===== src/rtl/cpu_pkg.sv =====
// Shared CPU definitions: fetch FSM states and the canonical NOP encoding.
package cpu_pkg;

  localparam logic [31:0] NOP_INSTR = 32'h0000_0013;

  typedef enum logic [1:0] {
    BOOT,
    RUN,
    BUBBLE
  } fetch_state_t;

endpackage


===== src/rtl/instr_fetch.sv =====
// Instruction fetch stage feeding decode from an external synchronous ROM.
// Define FETCH_MISALIGN_TRAP_EN to freeze fetch on a misaligned redirect target.
module instr_fetch
  import cpu_pkg::*;
#(
  parameter logic [31:0] RESET_PC = 32'h0000_0000,
  parameter int unsigned IMEM_AW  = 12
) (
  input  logic               clk,
  input  logic               rst,
  input  logic               stall,
  input  logic               redirect,
  input  logic [31:0]        redirect_pc,
  output logic [IMEM_AW-1:0] imem_addr,
  input  logic [31:0]        imem_rdata,
  output logic [31:0]        instr,
  output logic [31:0]        instr_pc,
  output logic               instr_valid,
  output logic               misalign_err
);

  fetch_state_t state_q, state_d;
  logic [31:0]  pc_q, pc_d;
  logic [31:0]  rd_pc_q, rd_pc_d;      // byte address of the word currently on imem_rdata
  logic [31:0]  instr_q, instr_d;
  logic [31:0]  instr_pc_q, instr_pc_d;
  logic         valid_q, valid_d;
  logic [31:0]  hold_q, hold_d;
  logic         hold_vld_q, hold_vld_d;

  logic         trapped;
  logic         trap_hit;
  logic [31:0]  target_pc;

  assign target_pc = redirect_pc & 32'hFFFF_FFFC;

`ifdef FETCH_MISALIGN_TRAP_EN
  logic err_q;

  assign trap_hit = redirect && (redirect_pc[1:0] != 2'b00);
  assign trapped  = err_q;

  always_ff @(posedge clk) begin
    if (rst) begin
      err_q <= 1'b0;
    end else if (trap_hit) begin
      err_q <= 1'b1;
    end
  end
`else
  assign trap_hit = 1'b0;
  assign trapped  = 1'b0;
`endif

  assign misalign_err = trapped;
  assign imem_addr    = pc_q[IMEM_AW+1:2];
  assign instr        = instr_q;
  assign instr_pc     = instr_pc_q;
  assign instr_valid  = valid_q;

  always_comb begin
    state_d    = state_q;
    pc_d       = pc_q;
    rd_pc_d    = rd_pc_q;
    instr_d    = instr_q;
    instr_pc_d = instr_pc_q;
    valid_d    = valid_q;
    hold_d     = hold_q;
    hold_vld_d = hold_vld_q;

    if (trapped || trap_hit) begin
      instr_d    = NOP_INSTR;
      valid_d    = 1'b0;
      hold_vld_d = 1'b0;
    end else if (redirect) begin
      pc_d       = target_pc;
      state_d    = BUBBLE;
      instr_d    = NOP_INSTR;
      valid_d    = 1'b0;
      hold_vld_d = 1'b0;
    end else if (stall) begin
      // The ROM re-reads the held address, so park the word that was on the bus.
      if (state_q == RUN && !hold_vld_q) begin
        hold_d     = imem_rdata;
        hold_vld_d = 1'b1;
      end
    end else begin
      unique case (state_q)
        BOOT, BUBBLE: begin
          state_d = RUN;
          pc_d    = pc_q + 32'd4;
          rd_pc_d = pc_q;
        end
        RUN: begin
          instr_d    = hold_vld_q ? hold_q : imem_rdata;
          instr_pc_d = rd_pc_q;
          valid_d    = 1'b1;
          hold_vld_d = 1'b0;
          pc_d       = pc_q + 32'd4;
          rd_pc_d    = pc_q;
        end
        default: state_d = BOOT;
      endcase
    end
  end

  always_ff @(posedge clk) begin
    if (rst) begin
      state_q    <= BOOT;
      pc_q       <= RESET_PC;
      rd_pc_q    <= RESET_PC;
      instr_q    <= NOP_INSTR;
      instr_pc_q <= RESET_PC;
      valid_q    <= 1'b0;
      hold_q     <= 32'h0;
      hold_vld_q <= 1'b0;
    end else begin
      state_q    <= state_d;
      pc_q       <= pc_d;
      rd_pc_q    <= rd_pc_d;
      instr_q    <= instr_d;
      instr_pc_q <= instr_pc_d;
      valid_q    <= valid_d;
      hold_q     <= hold_d;
      hold_vld_q <= hold_vld_d;
    end
  end

endmodule


===== config.mk =====
export PLATFORM = ihp-sg13g2
export DESIGN_NAME = instr_fetch
export DESIGN_NICKNAME = d
export VERILOG_FILES = /design/src/rtl/cpu_pkg.sv /design/src/rtl/instr_fetch.sv
export SDC_FILE = /design/constraint.sdc
export NUM_CORES = 1
export LEC_CHECK = 0
export ABC_CLOCK_PERIOD_IN_PS = 1700
export BUFFER_PORTS_ARGS = -buffer_cell sg13g2_buf_2
export CAP_MARGIN = 40
export CORE_MARGIN = 20
export CORE_UTILIZATION = 30
export CTS_CLUSTER_SIZE = 7
export DETAILED_ROUTE_END_ITERATION = 8
export PLACE_DENSITY = 0.54
export SYNTH_ARGS = -nofsm -noshare
export SYNTH_HDL_FRONTEND = slang
export SYNTH_SLANG_ARGS = --single-unit

===== constraint.sdc =====
create_clock -name clk -period 1.7 [get_ports clk]
set_input_delay 0.51 -clock clk [delete_from_list [all_inputs] [get_ports clk]]
set_output_delay 0.51 -clock clk [all_outputs]
set_load 0.1 [all_outputs]

==> out/metrics.yaml, run 1 <==
synthesis:
  synthFlopType: "dfrbpq_1"
  yosys_register_bits: 158
  syn_area_um2: 14550
  ys_seq_area_share_pct: 53.19
  synth.avg_cell_area_um2: 16.22
  yosys_warnings: 1
  syn_inst: 897
  ys_types: 31
min_path:
  hold_end: "instr_pc[24]"
  hp-start: "rd_pc_q[24]"
  hold_depth: 2
  hold_path_class: "flop to flop"
sta:
  worst_pin_slew_ns: 0.2968
  slew_headroom_pct: 88.16
  final_hold_viol_count: 0
  fin_crit_sh_pct: 87.73
  holdWs_ns: 0.2900
  rsz0062_at_grt: "no"
  max_freq_mhz: 670.5
  final_max_slew_viol_count: 0
  tns_ns: 0
  fin_crit_ns: 1.491
  drv_fanout: 1
  finalSetupViolations: 0
  clock_skew_ns: 0.007407
grt:
  track_usage_pct: 6.072
  grt_pass1_wl_um: 47780
  antenna_found_initial: 0
  grt_pass1_vias: 7100
  grt_max_degree: 17
  grt_overflow: 0
floorplanning:
  dieArea_um2: 67720
  core_um2: 47370
  nWellTaps: 0
  start_util_pct: 30.72
  die_h_um: 260.2
  rows: 57
  pin_count: 146
  die_x_um: 260.2
pwr:
  ir_drop_v: 0.009123
  p_leak_nw: 1863
  power_density_nw_per_um2: 528.1
  finalPower_mw: 9.846
routing:
  vias: 6717
  antenna_left: 0
  wl_um: 31140
  wl_metal4_um: 373
  wl_metal2_um: 16180
  viasPerCell: 5.323
  first_iter_violations: 244
  drtPass1Iterations: 4
  wl_per_cell_um: 24.68
  wl_metal3_um: 14580
  drc: 0
clock_tree:
  hold_buffers: 0
  clock_sinks: 158
  clk_latency_ns: 0.37
  cts_made_buffers: 49
  cts_tree: "done"
  cts_setup_buffers: 0
  htree_levels: 5
  cts_resized: 0
  cts_buffer_depth: 3
  path_clk_slew_ns: 0.03
  cts_root_buf: "buf_8"
job:
  drv_cap: 0
cells_and_area:
  design_area_um2: 18640
  nets: 1330
  drive_gt1_share_pct: 17.91
  diodes: 0
  postLayoutCoreUtil_pct: 39.36
  syn_to_final_growth_pct: 28.12
worst_setup_path:
  cp-end-kind: "output pin"
  rr_worst_depth: 6
  worstSetupStartpointType: "flop"
  arrival_ns: 0.98
  timing.rr.start: "pc_q[10]"
  r2r_end: "pc_q[31]"
  crit_type: "flop to output pin"
  critPathMaxFanout: 7
  cp.required_ns: 1.19
  r2r_slack_ns: 0.38
placement:
  dpl.hpwl_um: 24480
  io_buffers: 140
  gp_congestion: 0.5316
  placed_cell_area_um2: 17130
status:
  violations: "max-fanout violations"
  status: "complete, but fails checks"
-- per-stage QoR --
step / cells / setup slack [ns]
detailed placement: 1211 / 0.08282
global placement: 1211 / 0.09329
global route: 1262 / 0.1197
floorplan: 1056 / 0.1702
CTS: 1262 / 0.1683
finish: 1262 / 0.2086
-- cell type report --
class | instances | area [µm²]
inverters | 14 | 76.20
clock buffers | 49 | 1504
fillers | 3079 | 28720
tie cells | 161 | 1168
flip-flops and latches | 158 | 7740
multi-input cells | 625 | 5909
repair buffers | 253 | 2234
clock inverters | 2 | 10.89
-- worst max-delay path: stages (launching register included) --
cell	delay [ns]
dfrbpq_1	0.19
buf_1	0.16
buf_2	0.26
-- registers in the layout, indices dropped and copies added, names as in the netlist --
register / count
rd_pc_q: 30
state_q: 2
hold_q: 32
instr_pc: 30
instr_valid: 1
instr: 32
hold_vld_q: 1
pc_q: 30
-- power by group --
part	internal [mW]	switching, mW
sequential	5.15	0.0646
combinational	0.194	0.367
clock	2.79	1.28
-- layout by cell type, fill, tap and decap left out, types with 19 or more instances in the layout --
cell type | netlist | layout
buf_2 | 2 | 161
dfrbpq_1 | 158 | 158
tiehi | 1 | 158
nand2_1 | 147 | 147
a21oi_1 | 120 | 120
buf_1 | 89 | 85
nor2_1 | 74 | 74
nand2b_1 | 66 | 66
nor3_1 | 52 | 52
buf_8 | 5 | 39
mux2_1 | 32 | 32
nand4_1 | 21 | 21
o21ai_1 | 19 | 19
-- cell usage after synthesis (5+ instances only) --
| master | count | share of area [%] |
|---|---|---|
| nor2_1 | 74 | 3.7 |
| nand2_1 | 147 | 7.3 |
| nor4_2 | 9 | 1.3 |
| xnor2_1 | 7 | 0.70 |
| a21oi_1 | 120 | 7.5 |
| mux2_1 | 32 | 4.0 |
| nand3_1 | 12 | 0.75 |
| nor2b_1 | 5 | 0.31 |
| nor4_1 | 13 | 0.97 |
| inv_1 | 14 | 0.52 |
| buf_8 | 5 | 0.81 |
| nand4_1 | 21 | 1.6 |
| and4_1 | 16 | 1.6 |
| o21ai_1 | 19 | 1.2 |
| nor3_1 | 52 | 3.2 |
| nand2b_1 | 66 | 4.1 |
| or2_1 | 12 | 0.75 |
| dfrbpq_1 | 158 | 53 |
| buf_1 | 89 | 4.4 |
| and2_1 | 7 | 0.44 |
-- logic make-up (layout without fill, tap and decap cells) --
logic type	after synthesis	after routing	share of synthesized area, %
AND/OR/NAND/NOR	438	438	26.48
flip-flops	158	158	53.19
AO/OA/AOI/OAI	146	146	9.238
buffers and inverters	112	318	6.097
multiplexers	32	32	3.990
XOR/XNOR	9	9	0.8978
other	2	161	0.09975
-- routing by layer --
layer / share of wire (%) / vias up / track usage, %
Metal1: - / 3703 / -
Metal2: 52 / 2971 / 14.21
Metal3: 47 / 43 / 10.35
Metal4: 1.2 / 0 / 0.1019
Metal5: 0 / - / 0
-- how the worst max path moves through the flow --
stage,depth (start not counted),to,from
CTS,2,imem_addr[7],pc_q[9]
global placement,8,rd_pc_q[27],stall
detailed placement,8,rd_pc_q[26],stall
finish,2,imem_addr[7],pc_q[9]
floorplan,7,pc_q[24],stall
global route,2,imem_addr[7],pc_q[9]
Note: power is estimated with default switching activity, not from simulation.
==> run 2, diff against run 1 <==
--- a/config.mk
+++ b/config.mk
@@ -12,6 +12,7 @@
 export CORE_UTILIZATION = 30
 export CTS_CLUSTER_SIZE = 7
 export DETAILED_ROUTE_END_ITERATION = 8
+export MAX_ROUTING_LAYER = Metal4
 export PLACE_DENSITY = 0.54
 export SYNTH_ARGS = -nofsm -noshare
 export SYNTH_HDL_FRONTEND = slang
==> run 2 against run 1 <==
Effect of this change:
- the flow still finishes with violations (max-fanout violations)
- sequential share of layout area unchanged
- clock-buffer cell count unchanged
- combinational power barely moved
- fmax barely moved
- critical path depth unchanged
- non-clock buffer count unchanged
- register-to-register slack got worse by 0.03 ns
- clock power barely moved
- sequential power barely moved
- critical endpoint unchanged
- largest cell class unchanged
- highest routed layer unchanged
==> out/metrics.yaml, run 2 (same netlist as run 1, synthesis figures left out) <==
status:
  status: "complete, but fails checks"
  violations: "max-fanout violations"
worst_setup_path:
  critPathMaxFanout: 7
  rr_worst_depth: 5
  worstSetupStartpointType: "flop"
  path_buf_inv: 2
  crit_type: "flop to output pin"
  cp_cell_sequence: "buf_1 > buf_2"
  r2r_end: "pc_q[14]"
  cp.required_ns: 1.19
  r2r_slack_ns: 0.35
  cpPeakStageDelay_ns: 0.26
  cp-end-kind: "output pin"
  crit_path_top_delay_cell: "buf_2"
  arrival_ns: 0.98
  timing.rr.start: "pc_q[3]"
  cp_top_family: "buffers and inverters"
cells_and_area:
  most-common-layout-cells: "buf_2 (161), dfrbpq_1 (158), tiehi (158)"
  final_common_cell: "buf_2"
  fill_cells: 3079
  drive_gt1_share_pct: 17.91
  diodes: 0
  nets: 1330
  syn_to_final_growth_pct: 28.12
  multiInputGateArea_um2: 5909
  seqCellArea_um2: 7740
job:
  drv_cap: 0
clock_tree:
  clock_sinks: 158
  hold_buffers: 0
  cts_buffer_depth: 3
  cts_tree: "done"
  cts_root_buf: "buf_8"
  cts_setup_buffers: 0
  path_clk_slew_ns: 0.03
  htree_levels: 5
  clk_latency_ns: 0.37
  cts_resized: 0
  cts_made_buffers: 49
grt:
  grt_max_degree: 17
  antenna_found_initial: 0
  grt_overflow: 0
  grt_pass1_vias: 7146
  grt_pass1_wl_um: 47850
  track_usage_pct: 8.403
sta:
  final_hold_viol_count: 0
  holdWs_ns: 0.2900
  final_max_slew_viol_count: 0
  slew_headroom_pct: 87.91
  rsz0062_at_grt: "no"
  drv_fanout: 1
  max_freq_mhz: 670.6
  worst_pin_slew_ns: 0.3033
  clock_skew_ns: 0.005964
  fin_ws_ns: 0.2089
  finalSetupViolations: 0
  fin_crit_ns: 1.491
  tns_ns: 0
  fin_crit_sh_pct: 87.71
routing:
  vias: 6771
  viasPerCell: 5.365
  antenna_left: 0
  wl_per_cell_um: 24.67
  wl_um: 31140
  drc: 0
  drtPass1Iterations: 4
  first_iter_violations: 284
placement:
  dp_slack_ns: 0.08282
  dpl.hpwl_um: 24480
  io_buffers: 140
  gp_congestion: 0.6478
floorplanning:
  pin_count: 146
  nWellTaps: 0
  rows: 57
  die_x_um: 260.2
  start_util_pct: 30.72
  core_um2: 47370
  die_h_um: 260.2
  dieArea_um2: 67720
pwr:
  p_leak_nw: 1863
  ir_drop_v: 0.009147
  power_density_nw_per_um2: 528.2
  finalPower_mw: 9.848
min_path:
  hold_path_class: "flop to flop"
  hold_end: "instr_pc[24]"
  hold_depth: 2
  hp-start: "rd_pc_q[24]"
==> run 2: cell counts in the layout (fill, tap and decap cells not counted) <==
Identical to the previous run, type by type.
==> run 2: worst max path at each step <==
stage | startpoint | cells past startpoint | endpoint
finish | pc_q[9] | 2 | imem_addr[7]
floorplan | stall | 7 | pc_q[24]
global route | pc_q[9] | 2 | imem_addr[7]
CTS | pc_q[9] | 2 | imem_addr[7]
global placement | stall | 8 | rd_pc_q[27]
detailed placement | stall | 8 | rd_pc_q[26]
==> run 2: metal layers <==
layer	track usage (%)	wire, µm	share of wire, %
Metal2	14.30	16290	52
Metal3	10.28	14580	47
Metal4	0.1019	267	0.86
Metal5	-	0	0
==> run 2: where the power goes <==
| group | switching (mW) | internal [mW] | total (mW) |
|---|---|---|---|
| sequential | 0.0649 | 5.15 | 5.21 |
| combinational | 0.367 | 0.194 | 0.561 |
| clock | 1.28 | 2.79 | 4.07 |
| total | 1.71 | 8.13 | 9.85 |
==> run 2: final cells by class <==
class	instances	share of cell area [%]
clock buffer	49	8.068
clock inverter	2	0.05839
sequential	158	41.52
timing repair buffer	253	11.98
tie	161	6.268
inverter	14	0.4088
multi-input combinational	625	31.70
==> run 2: metrics by stage <==
stage	std cells	utilization (%)	instance area, µm²
after floorplan	1056	-	15710
after global placement	1211	36.16	17130
after global routing	1262	39.36	18640
after CTS	1262	39.36	18640
final	1262	39.36	18640
after detailed placement	1211	36.16	17130
==> run 2: worst min-delay path, delay by kind of cell, from the launching register on <==
kind | cells | cell delay (ns)
AOI/OAI and AO/OA | 1 | 0.05
DFF | 1 | 0.17
and+or+nand+nor | 1 | 0.03
